This run uses the IHP SG13G2 PDK with a modified .lib file. The gates' delay, capacitance and power values were changed, so the results differ from those of the original IHP SG13G2. The other PDK files (.lef, .gds, wire RC) are unchanged.

<file path="src/rtl/alu_muldiv.sv">
// Multi-cycle multiply/divide unit: iterative shift-add multiply and restoring
// division on operand magnitudes, with sign fix-up before HI/LO are written.
module alu_muldiv #(
  parameter int WIDTH = 32,
  parameter int CNT_W = $clog2(WIDTH + 1)
) (
  input  logic             clk,
  input  logic             reset,
  input  logic             start,
  input  logic [1:0]       op,
  input  logic [WIDTH-1:0] a,
  input  logic [WIDTH-1:0] b,
  input  logic             mt_hi,
  input  logic             mt_lo,
  input  logic [WIDTH-1:0] wdata,
  output logic             busy,
  output logic             done,
  output logic             div_by_zero,
  output logic [WIDTH-1:0] hi,
  output logic [WIDTH-1:0] lo
);

  typedef enum logic [1:0] {IDLE, CALC, FIX} state_t;

  state_t               state, next_state;
  logic [2*WIDTH-1:0]   prod;
  logic [WIDTH-1:0]     mag_b;
  logic [CNT_W-1:0]     count;
  logic                 is_div, neg_q, neg_r, dz;

  logic                 is_signed, sa, sb, b_zero, dz_in;
  logic [WIDTH-1:0]     mag_a_in, mag_b_in;
  logic [WIDTH:0]       mul_sum, div_diff;
  logic [2*WIDTH-1:0]   step_next, prod_neg;
  logic [WIDTH-1:0]     quo, rem;

  always_comb begin
    is_signed = ~op[0];
    sa        = is_signed & a[WIDTH-1];
    sb        = is_signed & b[WIDTH-1];
    mag_a_in  = sa ? '0 - a : a;
    mag_b_in  = sb ? '0 - b : b;
    b_zero    = (b == '0);
    dz_in     = op[1] & b_zero;

    // prod holds {partial, multiplier} for multiply and {remainder, quotient} for divide
    mul_sum   = {1'b0, prod[2*WIDTH-1:WIDTH]} + (prod[0] ? {1'b0, mag_b} : '0);
    div_diff  = prod[2*WIDTH-1:WIDTH-1] - {1'b0, mag_b};
    if (is_div)
      step_next = div_diff[WIDTH] ? {prod[2*WIDTH-2:0], 1'b0}
                                  : {div_diff[WIDTH-1:0], prod[WIDTH-2:0], 1'b1};
    else
      step_next = {mul_sum, prod[WIDTH-1:1]};

    prod_neg  = '0 - prod;
    quo       = neg_q ? '0 - prod[WIDTH-1:0] : prod[WIDTH-1:0];
    rem       = neg_r ? '0 - prod[2*WIDTH-1:WIDTH] : prod[2*WIDTH-1:WIDTH];
  end

  always_ff @(posedge clk) begin
    if (reset) state <= IDLE;
    else       state <= next_state;
  end

  always_comb begin
    next_state = state;
    busy       = 1'b0;
    case (state)
      IDLE: if (start) next_state = dz_in ? FIX : CALC;
      CALC: begin
        busy = 1'b1;
        if (count == CNT_W'(1)) next_state = FIX;
      end
      FIX: begin
        busy       = 1'b1;
        next_state = IDLE;
      end
      default: next_state = IDLE;
    endcase
  end

  always_ff @(posedge clk) begin
    if (reset) begin
      prod        <= '0;
      mag_b       <= '0;
      count       <= '0;
      is_div      <= 1'b0;
      neg_q       <= 1'b0;
      neg_r       <= 1'b0;
      dz          <= 1'b0;
      done        <= 1'b0;
      div_by_zero <= 1'b0;
      hi          <= '0;
      lo          <= '0;
    end else begin
      done <= 1'b0;
      case (state)
        IDLE: begin
          if (start) begin
            is_div      <= op[1];
            neg_q       <= sa ^ sb;
            neg_r       <= sa;
            dz          <= dz_in;
            div_by_zero <= 1'b0;
            count       <= CNT_W'(WIDTH);
            mag_b       <= mag_b_in;
            // Divide-by-zero preloads the final HI/LO so FIX just copies them out
            prod        <= dz_in ? {a, {WIDTH{1'b1}}} : {{WIDTH{1'b0}}, mag_a_in};
          end else begin
            if (mt_hi) hi <= wdata;
            if (mt_lo) lo <= wdata;
          end
        end
        CALC: begin
          count <= count - CNT_W'(1);
          prod  <= step_next;
        end
        FIX: begin
          done <= 1'b1;
          if (dz) begin
            hi          <= prod[2*WIDTH-1:WIDTH];
            lo          <= prod[WIDTH-1:0];
            div_by_zero <= 1'b1;
          end else if (is_div) begin
            hi <= rem;
            lo <= quo;
          end else if (neg_q) begin
            hi <= prod_neg[2*WIDTH-1:WIDTH];
            lo <= prod_neg[WIDTH-1:0];
          end else begin
            hi <= prod[2*WIDTH-1:WIDTH];
            lo <= prod[WIDTH-1:0];
          end
        end
        default: ;
      endcase
    end
  end

endmodule
</file>
<file path="config.mk">
export PLATFORM = ihp-sg13g2
export DESIGN_NAME = alu_muldiv
export DESIGN_NICKNAME = d
export VERILOG_FILES = /design/src/rtl/alu_muldiv.sv
export SDC_FILE = /design/constraint.sdc
export NUM_CORES = 1
export LEC_CHECK = 0
export ABC_AREA = 1
export BUFFER_PORTS_ARGS = -buffer_cell sg13g2_buf_2
export CORE_ASPECT_RATIO = 1.75
export CORE_UTILIZATION = 56
export CTS_CLUSTER_SIZE = 6
export DETAILED_ROUTE_END_ITERATION = 6
export LIB_FILES = /design/modified/sg13g2_stdcell_typ_1p20V_25C.lib
export PLACE_DENSITY = 0.81
export REMOVE_ABC_BUFFERS = 1
export SETUP_SLACK_MARGIN = 0.2
export SYNTH_ARGS = -nofsm -noshare
export SYNTH_HDL_FRONTEND = slang
export SYNTH_SLANG_ARGS = --single-unit
</file>
<file path="constraint.sdc">
create_clock -name clk -period 2.65 [get_ports clk]
set_input_delay 0.53 -clock clk [delete_from_list [all_inputs] [get_ports clk]]
set_output_delay 0.53 -clock clk [all_outputs]
set_load 0.005 [all_outputs]
</file>
<file path="ihp-sg13g2_excerpts/config.mk">
# From ihp-sg13g2/config.mk (excerpt)
# A value set with ?= is a default, which the design's own settings replace.
export DONT_USE_CELLS += \
sg13g2_lgcp_1 \
sg13g2_sighold \
sg13g2_slgcp_1 \
sg13g2_dfrbp_2
export MIN_ROUTING_LAYER    ?= Metal2
export MAX_ROUTING_LAYER    ?= Metal5
</file>
<file path="ihp-sg13g2_excerpts/tech.lef">
# From ihp-sg13g2/lef/sg13g2_tech.lef (excerpt)
LAYER Metal1
  TYPE ROUTING ;
  DIRECTION HORIZONTAL ;
  PITCH 0.42 ;
  WIDTH 0.16 ;
END Metal1
LAYER Metal2
  TYPE ROUTING ;
  DIRECTION VERTICAL ;
  PITCH 0.48 ;
  WIDTH 0.20 ;
END Metal2
LAYER Metal3
  TYPE ROUTING ;
  DIRECTION HORIZONTAL ;
  PITCH 0.42 ;
  WIDTH 0.20 ;
END Metal3
LAYER Metal4
  TYPE ROUTING ;
  DIRECTION VERTICAL ;
  PITCH 0.48 ;
  WIDTH 0.20 ;
END Metal4
LAYER Metal5
  TYPE ROUTING ;
  DIRECTION HORIZONTAL ;
  PITCH 0.42 ;
  WIDTH 0.20 ;
END Metal5
# From ihp-sg13g2/lef/sg13g2_stdcell.lef (excerpt)
SITE CoreSite
  CLASS CORE ;
  SIZE 0.48 BY 3.78 ;
END CoreSite
</file>
<file path="ihp-sg13g2_excerpts/setRC.tcl">
# From ihp-sg13g2/setRC.tcl (excerpt)
# Resistance in kohm and capacitance in pF, per um of wire. Final timing uses extracted values instead.
set_layer_rc -layer Metal2 -resistance 2.53519E-03 -capacitance 1.69121E-04
set_layer_rc -layer Metal3 -resistance 1.54329E-03 -capacitance 1.82832E-04
set_layer_rc -layer Metal4 -resistance 6.31424E-04 -capacitance 1.66454E-04
set_layer_rc -layer Metal5 -resistance 6.84051E-04 -capacitance 8.57431E-05
set_wire_rc -signal -resistance 2.07259E-03 -capacitance 1.73072E-04
set_wire_rc -clock -resistance 2.48603E-03 -capacitance 1.44812E-04
</file>
<file path="ihp-sg13g2_excerpts/modified/cells.lib">
/* Modified .lib (not the original IHP SG13G2 values) */
/* An excerpt, not the whole library; the values are the modified ones that the flow read. Cells:
   for some kinds of gate, the type with the most total area after synthesis of run 1. Some cells of
   the worst setup path after synthesis of run 1 are included. Some of that path's arcs have their
   delay table, with only the index points near the path's slews and loads. Where several tables fit
   an arc's edges, the slowest sets its delay; tables that set no delay on this path are left out.
   The other tables are samples, cut to their first index points. Everything else is left out. */
/* /design/modified/sg13g2_stdcell_typ_1p20V_25C.lib (modified) */
library (sg13g2_stdcell_typ_1p20V_25C) {
  delay_model : table_lookup;
  capacitive_load_unit (1,pf);
  leakage_power_unit : "1pW";
  time_unit : "1ns";
  voltage_unit : "1V";
  nom_voltage : 1.2;
  power_lut_template (POWER_7x7ds1) {
    variable_1 : input_transition_time;
    variable_2 : total_output_net_capacitance;
  }
  lu_table_template (TIMING_DELAY_7x7ds1) {
    variable_1 : input_net_transition;
    variable_2 : total_output_net_capacitance;
  }
  power_lut_template (passive_POWER_7x1ds1) {
    variable_1 : input_transition_time;
  }
  cell (sg13g2_a21oi_1) {
    area : 9.072;
    cell_leakage_power : 52.6594;
    pin (Y) {
      direction : "output";
      function : "!((A1*A2)+B1)";
      max_capacitance : 0.3;
      internal_power () {
        related_pin : "B1";
        rise_power (POWER_7x7ds1) {
          index_1 ("0.0186, 0.0966, 0.174");
          index_2 ("0.001, 0.0234");
          values ( \
            "0.00291031, 0.00349098", \
            "0.00283317, 0.00316801", \
            "0.00303302, 0.00306867" \
          );
        }
      }
    }
    pin (A1) {
      direction : "input";
      capacitance : 0.00210974;
      rise_capacitance : 0.00209014;
      fall_capacitance : 0.00212934;
    }
    pin (A2) {
      direction : "input";
      capacitance : 0.00213464;
      rise_capacitance : 0.00216707;
      fall_capacitance : 0.00210221;
    }
    pin (B1) {
      direction : "input";
      capacitance : 0.0020148;
      rise_capacitance : 0.00206416;
      fall_capacitance : 0.00196545;
    }
  }
  cell (sg13g2_a221oi_1) {
    area : 14.5152;
    pin (Y) {
      direction : "output";
      function : "!((A1*A2)+(B1*B2)+C1)";
      max_capacitance : 0.3;
      timing () {
        related_pin : "B1";
        timing_sense : negative_unate;
        timing_type : combinational;
        when : "(A1 * !A2 * B2 * !C1)";
        cell_rise (TIMING_DELAY_7x7ds1) {
          index_1 ("0.0186, 0.0966");
          index_2 ("0.001, 0.0234");
          values ( \
            "0.0782572, 0.24291", \
            "0.100126, 0.267279" \
          );
        }
      }
    }
    pin (A1) {
      direction : "input";
      capacitance : 0.00207658;
      rise_capacitance : 0.00205887;
      fall_capacitance : 0.00209429;
    }
    pin (A2) {
      direction : "input";
      capacitance : 0.00210173;
      rise_capacitance : 0.00213553;
      fall_capacitance : 0.00206793;
    }
    pin (B1) {
      direction : "input";
      capacitance : 0.00204717;
      rise_capacitance : 0.00204135;
      fall_capacitance : 0.00205299;
    }
    pin (B2) {
      direction : "input";
      capacitance : 0.00211441;
      rise_capacitance : 0.00215967;
      fall_capacitance : 0.00206916;
    }
    pin (C1) {
      direction : "input";
      capacitance : 0.00199913;
      rise_capacitance : 0.00205336;
      fall_capacitance : 0.0019449;
    }
  }
  cell (sg13g2_and3_1) {
    area : 12.7008;
    cell_leakage_power : 74.7976;
    pin (X) {
      direction : "output";
      function : "(A*B*C)";
      max_capacitance : 0.3;
      timing () {
        related_pin : "A";
        timing_sense : positive_unate;
        timing_type : combinational;
        cell_rise (TIMING_DELAY_7x7ds1) {
          index_1 ("0.0186, 0.0966, 0.174");
          index_2 ("0.001, 0.0234, 0.039");
          values ( \
            "0.0764153, 0.140682, 0.17805", \
            "0.103445, 0.168145, 0.205759", \
            "0.123122, 0.189127, 0.226759" \
          );
        }
      }
    }
    pin (A) {
      direction : "input";
      capacitance : 0.00174965;
      rise_capacitance : 0.00174473;
      fall_capacitance : 0.00175455;
    }
    pin (B) {
      direction : "input";
      capacitance : 0.00173494;
      rise_capacitance : 0.00176401;
      fall_capacitance : 0.00170588;
    }
    pin (C) {
      direction : "input";
      capacitance : 0.00174051;
      rise_capacitance : 0.00177786;
      fall_capacitance : 0.00170316;
    }
  }
  cell (sg13g2_buf_1) {
    area : 7.2576;
    cell_leakage_power : 92.6663;
    pin (X) {
      direction : "output";
      function : "A";
      max_capacitance : 0.3;
    }
    pin (A) {
      direction : "input";
      capacitance : 0.00194652;
      rise_capacitance : 0.00197175;
      fall_capacitance : 0.00192128;
    }
  }
  cell (sg13g2_buf_2) {
    area : 9.072;
    pin (X) {
      direction : "output";
      function : "A";
      max_capacitance : 0.6;
      timing () {
        related_pin : "A";
        timing_sense : positive_unate;
        timing_type : combinational;
        cell_fall (TIMING_DELAY_7x7ds1) {
          index_1 ("0.0186, 0.0966");
          index_2 ("0.001, 0.0468, 0.078");
          values ( \
            "0.0573848, 0.115214, 0.148244", \
            "0.091489, 0.15054, 0.18365" \
          );
        }
      }
    }
    pin (A) {
      direction : "input";
      capacitance : 0.00225256;
      rise_capacitance : 0.00229018;
      fall_capacitance : 0.00221495;
    }
  }
  cell (sg13g2_dfrbpq_1) {
    area : 48.9888;
    cell_leakage_power : 326.73;
    pin (Q) {
      direction : "output";
      function : "IQ";
      max_capacitance : 0.3;
      timing () {
        related_pin : "CLK";
        timing_sense : non_unate;
        timing_type : rising_edge;
        cell_rise (TIMING_DELAY_7x7ds1) {
          index_1 ("0.0186, 0.0966");
          index_2 ("0.001, 0.0234, 0.039");
          values ( \
            "0.106292, 0.150658, 0.180113", \
            "0.13184, 0.176597, 0.206131" \
          );
        }
      }
    }
    pin (CLK) {
      direction : "input";
      capacitance : 0.00238192;
      rise_capacitance : 0.00255364;
      fall_capacitance : 0.00218159;
      internal_power () {
        rise_power (passive_POWER_7x1ds1) {
          index_1 ("0.0186, 0.0966, 0.174");
          values ( \
            "0.0135876, 0.0131124, 0.0131449" \
          );
        }
      }
    }
    pin (D) {
      direction : "input";
      capacitance : 0.00122087;
      rise_capacitance : 0.0012122;
      fall_capacitance : 0.00122956;
    }
    pin (RESET_B) {
      direction : "input";
      capacitance : 0.00437453;
      rise_capacitance : 0.00438307;
      fall_capacitance : 0.00436741;
    }
    ff (IQ,IQN) {
      clear : "RESET_B'";
      clocked_on : "CLK";
      next_state : "D";
    }
  }
  cell (sg13g2_inv_1) {
    area : 5.4432;
    cell_leakage_power : 54.8128;
    pin (Y) {
      direction : "output";
      function : "!(A)";
      max_capacitance : 0.3;
      timing () {
        related_pin : "A";
        timing_sense : negative_unate;
        timing_type : combinational;
        cell_rise (TIMING_DELAY_7x7ds1) {
          index_1 ("0.0186, 0.0966");
          index_2 ("0.001, 0.0234");
          values ( \
            "0.0119275, 0.0492402", \
            "0.0231034, 0.0738798" \
          );
        }
      }
    }
    pin (A) {
      direction : "input";
      capacitance : 0.00209324;
      rise_capacitance : 0.00213102;
      fall_capacitance : 0.00205547;
    }
  }
  cell (sg13g2_nand2_1) {
    area : 7.2576;
    cell_leakage_power : 60.1217;
    pin (Y) {
      direction : "output";
      function : "!(A*B)";
      max_capacitance : 0.3;
    }
    pin (A) {
      direction : "input";
      capacitance : 0.00230874;
      rise_capacitance : 0.00234211;
      fall_capacitance : 0.00227538;
    }
    pin (B) {
      direction : "input";
      capacitance : 0.0023825;
      rise_capacitance : 0.00247682;
      fall_capacitance : 0.00228816;
    }
  }
  cell (sg13g2_nand2b_1) {
    area : 9.072;
    pin (Y) {
      direction : "output";
      function : "!(!A_N*B)";
      max_capacitance : 0.3;
      timing () {
        related_pin : "A_N";
        timing_sense : positive_unate;
        timing_type : combinational;
        cell_fall (TIMING_DELAY_7x7ds1) {
          index_1 ("0.0186, 0.0966");
          index_2 ("0.001, 0.0234");
          values ( \
            "0.0482407, 0.122188", \
            "0.0730407, 0.147445" \
          );
        }
      }
    }
    pin (A_N) {
      direction : "input";
      capacitance : 0.00179374;
      rise_capacitance : 0.00181768;
      fall_capacitance : 0.00176981;
    }
    pin (B) {
      direction : "input";
      capacitance : 0.0024203;
      rise_capacitance : 0.00251497;
      fall_capacitance : 0.00232563;
    }
  }
  cell (sg13g2_nor2_1) {
    area : 7.2576;
    cell_leakage_power : 44.7787;
    pin (Y) {
      direction : "output";
      function : "!(A+B)";
      max_capacitance : 0.3;
      timing () {
        related_pin : "B";
        timing_sense : negative_unate;
        timing_type : combinational;
        cell_fall (TIMING_DELAY_7x7ds1) {
          index_1 ("0.0186, 0.0966");
          index_2 ("0.001, 0.0234, 0.039");
          values ( \
            "0.0151377, 0.050881, 0.0746656", \
            "0.0298056, 0.0826489, 0.108462" \
          );
        }
      }
      internal_power () {
        related_pin : "B";
        rise_power (POWER_7x7ds1) {
          index_1 ("0.0186, 0.0966");
          index_2 ("0.001, 0.0234, 0.039");
          values ( \
            "0.00259791, 0.00308382, 0.00308673", \
            "0.00250089, 0.00278923, 0.00283054" \
          );
        }
      }
    }
    pin (A) {
      direction : "input";
      capacitance : 0.00264539;
      rise_capacitance : 0.0026206;
      fall_capacitance : 0.00267019;
    }
    pin (B) {
      direction : "input";
      capacitance : 0.00253958;
      rise_capacitance : 0.00260371;
      fall_capacitance : 0.00247545;
    }
  }
  cell (sg13g2_nor3_1) {
    area : 9.072;
    pin (Y) {
      direction : "output";
      function : "!(A+B+C)";
      max_capacitance : 0.3;
      timing () {
        related_pin : "C";
        timing_sense : negative_unate;
        timing_type : combinational;
        cell_rise (TIMING_DELAY_7x7ds1) {
          index_1 ("0.0186, 0.0966");
          index_2 ("0.001, 0.0234, 0.039");
          values ( \
            "0.0379293, 0.176573, 0.270837", \
            "0.0551503, 0.196871, 0.291504" \
          );
        }
      }
    }
    pin (A) {
      direction : "input";
      capacitance : 0.00261955;
      rise_capacitance : 0.00258401;
      fall_capacitance : 0.00265508;
    }
    pin (B) {
      direction : "input";
      capacitance : 0.00262937;
      rise_capacitance : 0.00262101;
      fall_capacitance : 0.00263774;
    }
    pin (C) {
      direction : "input";
      capacitance : 0.00252192;
      rise_capacitance : 0.00258928;
      fall_capacitance : 0.00245457;
    }
  }
  cell (sg13g2_o21ai_1) {
    area : 9.072;
    cell_leakage_power : 63.32;
    pin (Y) {
      direction : "output";
      function : "!((A1+A2)*B1)";
      max_capacitance : 0.3;
      timing () {
        related_pin : "A1";
        timing_sense : negative_unate;
        timing_type : combinational;
        cell_rise (TIMING_DELAY_7x7ds1) {
          index_1 ("0.0186, 0.0966");
          index_2 ("0.001, 0.0234, 0.039");
          values ( \
            "0.0387681, 0.129704, 0.191971", \
            "0.055302, 0.148499, 0.21093" \
          );
        }
      }
    }
    pin (A1) {
      direction : "input";
      capacitance : 0.00357384;
      rise_capacitance : 0.00367203;
      fall_capacitance : 0.00347566;
    }
    pin (A2) {
      direction : "input";
      capacitance : 0.00354104;
      rise_capacitance : 0.00373919;
      fall_capacitance : 0.00334288;
    }
    pin (B1) {
      direction : "input";
      capacitance : 0.00340221;
      rise_capacitance : 0.0034976;
      fall_capacitance : 0.00330682;
    }
  }
  cell (sg13g2_or2_1) {
    area : 9.072;
    cell_leakage_power : 66.6391;
    pin (X) {
      direction : "output";
      function : "(A+B)";
      max_capacitance : 0.3;
      timing () {
        related_pin : "A";
        timing_sense : positive_unate;
        timing_type : combinational;
        cell_rise (TIMING_DELAY_7x7ds1) {
          index_1 ("0.0186, 0.0966");
          index_2 ("0.001, 0.0234");
          values ( \
            "0.03382, 0.0734046", \
            "0.0561182, 0.0960168" \
          );
        }
      }
    }
    pin (A) {
      direction : "input";
      capacitance : 0.0017775;
      rise_capacitance : 0.0017707;
      fall_capacitance : 0.0017843;
    }
    pin (B) {
      direction : "input";
      capacitance : 0.00165393;
      rise_capacitance : 0.00169125;
      fall_capacitance : 0.00161659;
    }
  }
  cell (sg13g2_tiehi) {
    area : 7.2576;
    cell_leakage_power : 40.0656;
    pin (L_HI) {
      direction : "output";
      function : "1";
    }
  }
  cell (sg13g2_xnor2_1) {
    area : 14.5152;
    cell_leakage_power : 188.924;
    pin (Y) {
      direction : "output";
      function : "!(A^B)";
      max_capacitance : 0.3;
      timing () {
        related_pin : "A";
        timing_sense : non_unate;
        timing_type : combinational;
        cell_rise (TIMING_DELAY_7x7ds1) {
          index_1 ("0.0186, 0.0966, 0.174");
          index_2 ("0.001, 0.0234, 0.039");
          values ( \
            "0.0331816, 0.113713, 0.168572", \
            "0.0499821, 0.133336, 0.188416", \
            "0.0604188, 0.150284, 0.20584" \
          );
        }
      }
    }
    pin (A) {
      direction : "input";
      capacitance : 0.00550935;
      rise_capacitance : 0.00554188;
      fall_capacitance : 0.00547683;
    }
    pin (B) {
      direction : "input";
      capacitance : 0.00498654;
      rise_capacitance : 0.00500742;
      fall_capacitance : 0.00496567;
    }
  }
}
</file>
The following results are with the modified .lib, not the original.
# After elaboration in Yosys (flattened, before gate mapping)
# Index checks and enable logic that the tools add are counted.
# Widths: inputs -> output; s select.
totals:
  register_bits: 174
  inputBits: 103
  out_inout_bits: 67
op_classes:
  n_reduce_logical: 11
  n_addsub: 8
  n_bitwise: 5
  n_mux: 33
  eq_ne: 9
op_table:
  columns: ["cell", "count"]
  rows:
  - ["$mux 32", 15]
  - ["$mux 64", 4]
  - ["$pmux 32 s2", 2]
  - ["$pmux 64 s2", 1]
  - ["$sub 1x32->32 const A", 4]
  - ["$sub 1x64->64 const A", 1]
  - ["$add 32x32->33", 1]
  - ["$sub 33x32->33", 1]
  - ["$logic_not 32->1", 1]
  - ["$ne 2x2->1 const B", 6]
  - ["$pmux 6 s2", 1]
  - ["$reduce_and 3->1", 3]
  - ["$eq 6x1->1 const B", 1]
  - ["$mux 2", 3]
  - ["$mux 6", 1]
  - ["$reduce_and 2->1", 3]
  - ["$sub 6x1->6 const B", 1]
  - ["$mux 1", 4]
  - ["$pmux 2 s2", 1]
  - ["$reduce_bool 2->1", 2]
  - ["$and 1x1->1", 3]
  - ["$eq 2x1->1 const B", 1]
  - ["$eq 2x2->1 const B", 1]
  - ["$logic_not 2->1", 1]
  - ["4 further kinds", 4]

# Depth between registers and ports, before layout
# Gate-level depths: netlist of run 1.
logic_depth:
  ltp_word: 6
  ltp_mapped: 43

# Worst setup path before layout of run 1
# Ideal clock, no wire load.
synth_timing:
  path_kind: "input to register"
  startpoint: "input b[0]"
  endpoint: "register prod[1]"
  cell_stages: 29
  t_required_ns: 2.560
  slack_ns: 0.153
  arrival_ns: 2.407
  path_cell_list: "nor2_2 nand3b_1 nand2b_1 nor3_1 nand3b_1 buf_2 nor3_1 nor2b_1 nand2b_2 nor3_1 nor2b_1 nor2b_2 nand2b_2 nor3_1 nor2b_1 nor2b_2 nand2b_2 nor3_1 nor2b_1 nor2b_2 nand2b_2 nor3_2 nor2b_1 nand3_1 nor2_1 nor2_1 buf_4 buf_4 a221oi_1"
synth_between:
  elab_chain_len: 5
synth_rtl:
  columns: ["item", "line_no", "text"]
  rows:
  - ["start, declared", "12", "input logic [WIDTH-1:0] b,"]
  - ["$logic_not 32->1", "43", "b_zero = (b == '0);"]
  - ["$and 1x1->1", "44", "dz_in = op[1] & b_zero;"]
  - ["$mux 64", "108", "prod <= dz_in ? {a, {WIDTH{1'b1}}} : {{WIDTH{1'b0}}, mag_a_in};"]
  - ["$mux 64", "99", "if (start) begin"]
  - ["$pmux 64 s2", "97", "case (state)"]
  - ["end signal, assigned", "108", null]
  - ["end signal, assigned", "116", "prod <= step_next;"]
  - ["end, declared", "26", "logic [2*WIDTH-1:0] prod;"]
# No other way between the ends. The select of a mux whose other input is x is not followed.
# A chain may end at the register's enable or synchronous reset.

# Worst setup path after layout of run 1
layout_timing:
  startpoint: "register prod[1]"
  endpoint: "register lo[10]"
layout_between:
  elab_chain_len: 5
layout_rtl:
  columns: ["item", "line_no", "text"]
  rows:
  - ["$sub 1x64->64 or $sub 1x32->32 (tied branches)", "55, 56", null]
  - ["$mux 32, on equally long branches", "127, 56", null]
  - ["$mux 32 (*)", "124", "end else if (is_div) begin"]
  - ["$mux 32 (*)", "120", "if (dz) begin"]
  - ["$pmux 32 s2 (*)", "97", null]
  - ["end signal, assigned", "122", "lo <= prod[WIDTH-1:0];"]
  - ["end signal, assigned", "126", "lo <= quo;"]
  - ["end signal, assigned", "129", "lo <= prod_neg[WIDTH-1:0];"]
  - ["end, declared", "20", "output logic [WIDTH-1:0] lo"]
# Mark *: on every way between the ends. The rest lies on a longest branch, timed or not.

# Use of the excerpt's cells after synthesis of run 1
synth_cells_by_type:
  columns: ["cell_type", "count", "area_um2"]
  rows:
  - ["dfrbpq_1", 174, 8524.1]
  - ["a21oi_1", 306, 2776.0]
  - ["nor2_1", 347, 2518.4]
  - ["o21ai_1", 234, 2122.8]
  - ["buf_1", 199, 1444.3]
  - ["inv_1", 264, 1437.0]
  - ["nand2_1", 176, 1277.3]
  - ["nor3_1", 107, 970.7]
  - ["a221oi_1", 66, 958.0]
  - ["xnor2_1", 59, 856.4]
  - ["nand2b_1", 30, 272.2]
  - ["buf_2", 10, 90.7]
  - ["and3_1", 3, 38.1]
  - ["or2_1", 2, 18.1]
  - ["tiehi", 1, 7.3]
  - ["other types (20)", 386, 4306.8]
  - ["all cells", 2364, 27618.2]

# Cell delays on the worst setup path before layout of run 1
# Ideal clock, no wire load.
synth_path_start:
  path_kind: "input to register"
  input_arrival_ns: 0.5300
synth_path_arcs:
  columns: ["cell_type", "arc", "edge_in_out", "input_slew_ns", "load_cap_pF", "cell_delay_ns"]
  rows:
  - ["nor2_2", "A to Y", "fall to rise", 0.0000, 0.0072, 0.0357]
  - ["nand3b_1", "B to Y", "rise to fall", 0.0312, 0.0040, 0.0608]
  - ["nand2b_1", "A_N to Y", "fall to fall", 0.0478, 0.0081, 0.0809]
  - ["nor3_1", "C to Y", "fall to rise", 0.0473, 0.0072, 0.0827]
  - ["nand3b_1", "B to Y", "rise to fall", 0.0903, 0.0022, 0.0669]
  - ["buf_2", "A to X", "fall to fall", 0.0413, 0.0081, 0.0763]
  - ["nor3_1", "C to Y", "fall to rise", 0.0251, 0.0046, 0.0617]
  - ["nor2b_1", "B_N to Y", "rise to rise", 0.0673, 0.0072, 0.0890]
  - ["nand2b_2", "B to Y", "rise to fall", 0.0536, 0.0081, 0.0416]
  - ["nor3_1", "C to Y", "fall to rise", 0.0331, 0.0046, 0.0635]
  - ["nor2b_1", "B_N to Y", "rise to rise", 0.0680, 0.0050, 0.0804]
  - ["nor2b_2", "B_N to Y", "rise to rise", 0.0415, 0.0072, 0.0745]
  - ["[5 not listed]", null, null, null, null, null]
  - ["nor3_1", "C to Y", "fall to rise", 0.0307, 0.0046, 0.0630]
  - ["nor2b_1", "B_N to Y", "rise to rise", 0.0678, 0.0050, 0.0803]
  - ["nor2b_2", "B_N to Y", "rise to rise", 0.0415, 0.0072, 0.0745]
  - ["nand2b_2", "B to Y", "rise to fall", 0.0336, 0.0103, 0.0408]
  - ["nor3_2", "C to Y", "fall to rise", 0.0355, 0.0046, 0.0467]
  - ["nor2b_1", "B_N to Y", "rise to rise", 0.0468, 0.0073, 0.0833]
  - ["nand3_1", "A to Y", "rise to fall", 0.0541, 0.0105, 0.0890]
  - ["nor2_1", "B to Y", "fall to rise", 0.0873, 0.0026, 0.0454]
  - ["nor2_1", "B to Y", "rise to fall", 0.0373, 0.0030, 0.0223]
  - ["buf_4", "A to X", "fall to fall", 0.0157, 0.0172, 0.0680]
  - ["buf_4", "A to X", "fall to fall", 0.0264, 0.0205, 0.0750]
  - ["a221oi_1", "B1 to Y", "fall to rise", 0.0290, 0.0012, 0.0827]
synth_path_end:
  arrival_ns: 2.4066
  t_required_ns: 2.5600
  slack_ns: 0.1534

The following results are with the modified .lib, not the original.
==> metrics, run 1 <==
status=complete, but fails checks; failing checks=max-fanout violations, negative setup slack; most common cell after layout, fill and taps aside=buf_1; Least-Margin Pin Slew=0.3127 ns; Area after DPL=0.03016 sq mm; pin count of the biggest net entering global routing=17; fraction of layout cells with a size suffix above 1=16.21%; vias in the first global route=16898; FF-to-FF setup slack=-0.25 ns; Area growth syn-to-layout=28.93%; row count=77; FMAX=0.3451 GHz; WL per Instance=26.43 um; top cell type by total area after synthesis=dfrbpq_1; Slew Limit Headroom=87.53%; Hold Fails Final Rpt=0; LEAKAGE=741.1 nW; DP HPWL=57140 um; Vias/cell=6.450; Final GP Congestion=0.5288; chip width=202.9 um; CTS H-tree depth=5; CTS Hold Bufs=0; Pins Over Slew Limit=0; Synth area leaders=dfrbpq_1, a21oi_1, nor2_1; Final Critical Period=2.898 ns; Synth Flop Type=dfrbpq_1; Mean Syn Cell Area=11.68 sq um; Core Area=0.04876 sq mm; Final Cell Area=0.03561 sq mm; Cell Pwr Density=300.8 mW/mm^2; CP Class=flop to flop; Crit. Startpoint=prod[1]$_SDFFE_PP0P_; # port buffers=169; Initial Util=56.65%; required time of the critical path=2.83 ns; Via Count=19492; worst skew pair latency=0.27 ns; most used cell, CP=buf_1; nets=3113; Yosys top cell area share=30.86%; reg-to-reg critical path endpoint=lo[10]$_SDFFE_PP0P_; CP Data Arrival Time=3.08 ns; worst vdd ir=11.69 mV; max-fanout violation count=1; Worst-path clk slew=0.02 ns; worst-path fanout max=3; Metal3 wire length=28200 um; die area=0.06670 sq mm; initial antenna violation count=0; cell area after synthesis=0.02762 sq mm; clock root buffer=buf_16; Overflow after GRT=0; Antenna Violating Nets Remaining=0; reg-to-reg startpoint=prod[1]$_SDFFE_PP0P_; clk_skew=0.009365 ns; tap cells=0; Unique masters post-synth=35; most frequent cells in the layout=buf_1, nor2_1, inv_1, a21oi_1, buf_2; Power Total=10.71 mW; CTS buffer count=49; R2R cell count=41; Clock Path Buffers=3; YS warnings=1; slowest CP cell=dfrbpq_2; Inserted Diodes=0; Sink Count=174; io pins=170; max-cap violations=0; period utilization=109.4%; count of state elements after synthesis=174; drt total wl=79880 um; cell count after synthesis=2364; Tot GR Track Use=14.83%; CP peak stage delay=0.12 ns; unrepaired setup endpoints after global routing=yes; Die H=328.8 um; CP startpoint kind=flop; DR WL Metal4=12470 um; Setup crit end kind=flop; Metal2 wire length=39010 um; drt first-iter violations=1989; final setup vio count=12; # DRC=0; dpl ws=-0.3193 ns; critical path endpoint=lo[10]$_SDFFE_PP0P_; first-pass GRT wire length=115200 um; Sum Neg Setup Slack=-1.046 ns; DR pass1 iterations=5; Final Util=73.04%; Seq/Total Area, Yosys=30.86%; CTS tree=built; Hold WC Path Type=flop to flop; fin worst setup slack=-0.2480 ns
worst max-delay path, delay by kind of cell (launching register included):
| kind | cells | cell delay (ns) |
|---|---|---|
| buffers and inverters | 31 | 2.03 |
| DFF | 1 | 0.12 |
| and+or+nand+nor | 7 | 0.48 |
| AOI/OAI and AO/OA | 3 | 0.19 |
synthesized netlist by cell type (13+ instances only):
master	n
nand2_2	13
nor2_1	347
buf_4	16
xor2_1	20
a21oi_1	306
xnor2_1	59
a221oi_1	66
a21oi_2	13
nor4_1	13
inv_1	264
nor3_1	107
o21ai_1	234
dfrbpq_1	174
nand2_1	176
a22oi_1	63
nand3b_1	37
buf_1	199
nor2_2	13
nor2b_1	81
nand2b_1	30
nand3_1	77
cells by family after synthesis:
logic type                share of synthesized area [%]
and+or+nand+nor                                   27.73
xor gates and xnor gates                          4.152
other                                           0.02628
DFF                                               30.86
buffers and inverters                             12.45
AOI/OAI and AO/OA                                 24.78
flip-flops by register name, summed over array words and instances (netlist names):
register,flops
prod,64
hi,32
lo,32
mag_b,32
count,6
state,2
div_by_zero,1
done,1
dz,1
is_div,1
neg_q,1
neg_r,1
how the worst min path moves through the flow:
stage          slack [ns]                  end                start  depth (start not counted)
6_report             0.20  hi[20]$_SDFFE_PP0P_  hi[20]$_SDFFE_PP0P_                          2
3_5_place_dp         0.19   hi[0]$_SDFFE_PP0P_   hi[0]$_SDFFE_PP0P_                          2
4_1_cts              0.20  hi[22]$_SDFFE_PP0P_  hi[22]$_SDFFE_PP0P_                          2
2_1_floorplan        0.17   neg_r$_SDFFE_PP0P_   neg_r$_SDFFE_PP0P_                          2
5_1_grt              0.21  hi[21]$_SDFFE_PP0P_  hi[21]$_SDFFE_PP0P_                          2
3_3_place_gp         0.19   hi[8]$_SDFFE_PP0P_   hi[8]$_SDFFE_PP0P_                          2
what timing repair did:
item | 4_1_cts | 5_1_grt
gates resized for setup | 32 | 195
hold endpoints to repair | 0 | 0
setup buffers | 173 | 80
pin swaps | 27 | 80
endpoints found under the setup margin | 84 | 101
layout make-up:
cell class	count	area (sq um)
clock buffers	63	2350
fillers	2290	13150
inverters	270	1504
multi-input cells	1687	16170
flip-flops and latches	174	8528
tie cells	174	1263
repair buffers	654	5799
where the power goes:
group / internal [mW] / total, mW / switching, mW
combinational: 0.955 / 2.20 / 1.25
clock: 2.61 / 3.59 / 0.975
sequential: 4.78 / 4.92 / 0.140
layer usage:
metal	track usage, %	part of all wire (%)	up-vias
Metal1	-	-	9145
Metal2	41.82	49	8725
Metal3	18.16	35	1590
Metal4	2.514	16	32
Metal5	0.01566	0.26	-
stage by stage:
stage / hold slack, ns / cells
floorplan: 0.1720 / 2305
global placement: 0.1902 / 2706
detailed placement: 0.1935 / 2706
CTS: 0.1979 / 2942
global route: 0.2077 / 3022
finish: 0.1969 / 3022
(Power assumes the default switching activity.)
==> inputs of run 2 (changes only) <==
--- a/config.mk
+++ b/config.mk
@@ -13,7 +13,6 @@
 export DETAILED_ROUTE_END_ITERATION = 6
 export LIB_FILES = /design/modified/sg13g2_stdcell_typ_1p20V_25C.lib
 export PLACE_DENSITY = 0.81
-export REMOVE_ABC_BUFFERS = 1
 export SETUP_SLACK_MARGIN = 0.2
 export SYNTH_ARGS = -nofsm -noshare
 export SYNTH_HDL_FRONTEND = slang
The following results are with the modified .lib, not the original.
==> metrics, run 2 (synthesis gave the netlist of run 1 again) <==
status=complete, but fails checks; failing checks=max-fanout violations; Power Total=10.65 mW; Worst-path clk slew=0.02 ns; Final Util=70.48%; Final Critical Period=2.497 ns; Tot GR Track Use=15.06%; Metal3 wire length=27090 um; Initial Util=56.65%; clock power share=33.6%; Top reg by flops=prod; Pins Over Slew Limit=0; WHS=0.1975 ns; reg-to-reg startpoint=prod[0]$_SDFFE_PP0P_; Crit. Startpoint=prod[0]$_SDFFE_PP0P_; max reg flops=64; Overflow after GRT=0; Hold Fails Final Rpt=0; WL per Instance=27.17 um; Inserted Diodes=0; Slew Limit Headroom=86.56%; Area growth syn-to-layout=24.42%; period utilization=94.24%; Sink Count=174; Combinational Power Share=20.1%; CP startpoint kind=flop; most frequent cells in the layout=buf_1, nor2_1, a21oi_1; Antenna Violating Nets Remaining=0; max-cap violations=0; DR pass1 iterations=5; Clock Path Buffers=3; Least-Margin Pin Slew=0.3370 ns; final setup vio count=0; FMAX=0.4004 GHz; first-pass GRT wire length=114400 um; Final GP Congestion=0.6149; worst hold start=hi[20]$_SDFFE_PP0P_; pin count of the biggest net entering global routing=17; CTS tree=built; Hold WC Path Type=flop to flop; LEAKAGE=767.4 nW; clk_skew=0.01206 ns; row count=77; CTS Hold Bufs=0; Placed Cells=2735; nets=2978; required time of the critical path=2.82 ns; Via Count=18650; Cell Pwr Density=309.9 mW/mm^2; die area=0.06670 sq mm; unrepaired setup endpoints after global routing=yes; Reg power frac=46.3%; dpl ws=-0.1928 ns; Vias/cell=6.460; CP Class=flop to flop; max-fanout violation count=1; drt first-iter violations=1708; DR WL Metal4=13770 um; Sw Share=21.80%; DP HPWL=61690 um; fill count=2390; slowest CP cell=a221oi_1; Metal2 wire length=37450 um; fin worst setup slack=0.1528 ns; CP Data Arrival Time=2.67 ns; worst-path fanout max=5; Die H=328.8 um; worst vdd ir=13.50 mV; Core Area=0.04876 sq mm; Internal=8.327 mW; most common cell after layout, fill and taps aside=buf_1; fraction of layout cells with a size suffix above 1=14.96%; initial antenna violation count=0; Setup crit end kind=flop; # port buffers=169; drt total wl=78450 um; most used cell, CP=nand2_2; CTS H-tree depth=5; chip width=202.9 um; vias in the first global route=16385; # DRC=0; tap cells=0; clock root buffer=buf_16; CTS buffer count=49; Non-Filler Instances=2887; CP peak stage delay=0.14 ns; io pins=170; Psw=2.322 mW; worst skew pair latency=0.27 ns
==> run 2: stage by stage <==
stage / instance area, sq um / setup TNS (ns)
final: 34370 / 0
after global routing: 34370 / -0.01216
after CTS: 32840 / 0
after detailed placement: 30390 / -5.249
after global placement: 30380 / -3.105
after floorplan: 28900 / 0
==> run 2: path summary, 6_finish.rpt <==
check / cells past startpoint / end / slack (ns)
worst max-delay path: 36 / hi[17]$_SDFFE_PP0P_ / 0.15
worst min-delay path: 2 / hi[20]$_SDFFE_PP0P_ / 0.20
worst max register to register: 36 / hi[17]$_SDFFE_PP0P_ / 0.15
worst min register to register: 2 / hi[20]$_SDFFE_PP0P_ / 0.20
==> run 2: timing repair <==
action                                 CTS  global route
setup buffers                            1            88
gates cloned                             0             0
pin swaps                                4            83
setup endpoints to repair               58            93
gates resized for setup                 21           138
endpoints found under the hold margin    0             0
==> run 2: cell type report <==
type | instances | area (sq um) | share of cell area, %
multi-input combinational | 1687 | 16220 | 47.18
inverter | 270 | 1506 | 4.382
sequential | 174 | 8528 | 24.81
tie | 174 | 1263 | 3.675
clock buffer | 63 | 2350 | 6.837
timing repair buffer | 519 | 4505 | 13.11
==> run 2: worst max-delay path, delay by kind of cell, from the launching register on <==
family                 cells  cell delay, ns
AO/OA/AOI/OAI              4            0.34
buffers and inverters      2            0.11
flip-flops                 1            0.13
AND/OR/NAND/NOR           30            1.81
==> run 2: per-layer routing <==
layer   track usage, %  part of all wire (%)
Metal5         0.01566                  0.19
Metal4           4.981                    18
Metal3           18.18                    35
Metal2           40.38                    48
==> run 2: power groups by stage <==
stage / registers [mW] / logic, mW / clock network, mW
final: 4.93 / 2.14 / 3.58
after CTS: 4.92 / 1.96 / 3.57
after global routing: 4.95 / 2.35 / 3.70
after global placement: 4.94 / 1.87 / 0
after floorplan: 4.85 / 1.44 / 0
after detailed placement: 4.94 / 1.93 / 0
==> inputs of run 3 (changes only) <==
--- a/config.mk
+++ b/config.mk
@@ -11,6 +11,7 @@
 export CORE_UTILIZATION = 56
 export CTS_CLUSTER_SIZE = 6
 export DETAILED_ROUTE_END_ITERATION = 6
+export GPL_TIMING_DRIVEN = 0
 export LIB_FILES = /design/modified/sg13g2_stdcell_typ_1p20V_25C.lib
 export PLACE_DENSITY = 0.81
 export SETUP_SLACK_MARGIN = 0.2
The following results are with the modified .lib, not the original.
==> metrics, run 3 (synthesis gave the netlist of run 1 again) <==
fraction of layout cells with a size suffix above 1=17.40%; CTS tree=built; period utilization=116.5%; worst vdd ir=7.512 mV; unrepaired setup endpoints after global routing=yes; Top reg by flops=prod; CP peak stage delay=0.12 ns; DP HPWL=75420 um; DR pass1 iterations=7; Final GP Congestion=0.5890; Hold WC Path Type=flop to flop; max-fanout violation count=1; Clock Path Buffers=3; Sink Count=174; final setup vio count=71; Final Util=76.58%; Cell Pwr Density=298.3 mW/mm^2; most frequent cells in the layout=buf_1, nor2_1, inv_1; Sw Share=23.19%; Setup crit end kind=flop; Non-Filler Instances=3166; LEAKAGE=692.1 nW; Initial Util=56.65%; first-pass GRT wire length=137600 um; Pins Over Slew Limit=0; Combinational Power Share=24.3%; Inserted Diodes=0; pin count of the biggest net entering global routing=17; slowest CP cell=nand3b_1; Overflow after GRT=0; Area growth syn-to-layout=35.18%; row count=77; WL per Instance=31.55 um; Reg power frac=43.5%; Antenna Violating Nets Remaining=0; DR WL Metal4=26170 um; CP Data Arrival Time=3.29 ns; max reg flops=64; CTS Hold Bufs=0; most common cell after layout, fill and taps aside=buf_1; CP startpoint kind=input pin; max-cap violations=0; required time of the critical path=2.85 ns; initial antenna violation count=0; fill count=2170; most used cell, CP=buf_1; Hold Fails Final Rpt=0; worst-path fanout max=2; DR top layer=Metal5; Vias/cell=6.605; Tot GR Track Use=18.90%; fin worst setup slack=-0.4381 ns; failing checks=design-rule violations, max-fanout violations, negative setup slack; FF/Latch Area=0.008528 sq mm; clk_skew=0.02560 ns; CTS H-tree depth=5; # DRC=4; multi-input logic area=0.01630 sq mm; status=complete, but fails checks; Via Count=20913; vias in the first global route=18113; # port buffers=162; clock power share=32.2%; Die H=328.8 um; Metal2 wire length=42210 um; worst skew pair latency=0.30 ns; drt total wl=99880 um; FMAX=0.3238 GHz; Placed Cells=2835; io pins=170; CP Class=input pin to flop; chip width=202.9 um; Sum Neg Setup Slack=-11.59 ns; clock root buffer=buf_16; Worst-path clk slew=0.02 ns; tap cells=0; drt first-iter violations=2637; Psw=2.583 mW; Internal=8.556 mW; Least-Margin Pin Slew=0.3408 ns; Core Area=0.04876 sq mm; die area=0.06670 sq mm; CTS buffer count=49; Metal3 wire length=30960 um; nets=3257; Final Critical Period=3.088 ns; Slew Limit Headroom=86.41%
-- run 3: cell count changes in the layout (fill, tap and decap cells not counted), sizes merged --
cell  delta
buf    +279
-- run 3: worst paths after layout --
path | to | startpoint | cells after the start | slack, ns
max | mag_b[11]$_SDFFE_PP0P_ | b[0] | 41 | -0.44
min | neg_r$_SDFFE_PP0P_ | neg_r$_SDFFE_PP0P_ | 2 | 0.19
max reg2reg | prod[35]$_SDFFE_PP0P_ | prod[32]$_SDFFE_PP0P_ | 43 | -0.21
min reg2reg | neg_r$_SDFFE_PP0P_ | neg_r$_SDFFE_PP0P_ | 2 | 0.19
-- run 3: power by group through the flow --
stage	Combinational [mW]	Clock (mW)	Sequential (mW)
after floorplan	1.44	0	4.85
after detailed placement	2.20	0	4.86
after global placement	2.03	0	4.86
after global routing	2.91	3.70	4.86
after CTS	2.40	3.57	4.84
final	2.71	3.59	4.84
-- run 3: per-layer routing --
metal,vias up,global-route usage (%)
Metal1,9418,-
Metal2,9281,47.94
Metal3,2059,20.32
Metal4,155,12.26
Metal5,-,0
-- run 3: final cells by class --
type                       count  share of cell area (%)
buffer                       232                   5.768
sequential                   174                   22.84
multi-input combinational   1687                   43.67
tie                          174                   3.382
inverter                     270                   4.033
clock buffer                  63                   6.293
timing repair buffer         566                   14.02
-- run 3: stage by stage --
step	hold WS (ns)	setup WS [ns]	total power, mW	instance area [sq um]
3_5_place_dp	0.1804	-0.5863	7.060	31350
6_report	0.1859	-0.4381	11.14	37340
4_1_cts	0.1846	0.1084	10.81	35870
3_3_place_gp	0.1800	-0.3987	6.885	30370
2_1_floorplan	0.1720	0.2130	6.299	28900
5_1_grt	0.1913	-0.5742	11.47	37340
-- run 3: repair_timing --
action | CTS | global route
setup buffers | 195 | 73
gates resized for setup | 113 | 189
gates cloned | 0 | 0
pin swaps | 34 | 88
setup endpoints to repair | 75 | 104
-- run 3: worst max-delay path: cells and delay by family --
family | cells | cell delay (ns)
compound gates | 1 | 0.05
buf+inv | 32 | 2.09
xor+xnor | 1 | 0.06
simple gates | 7 | 0.53
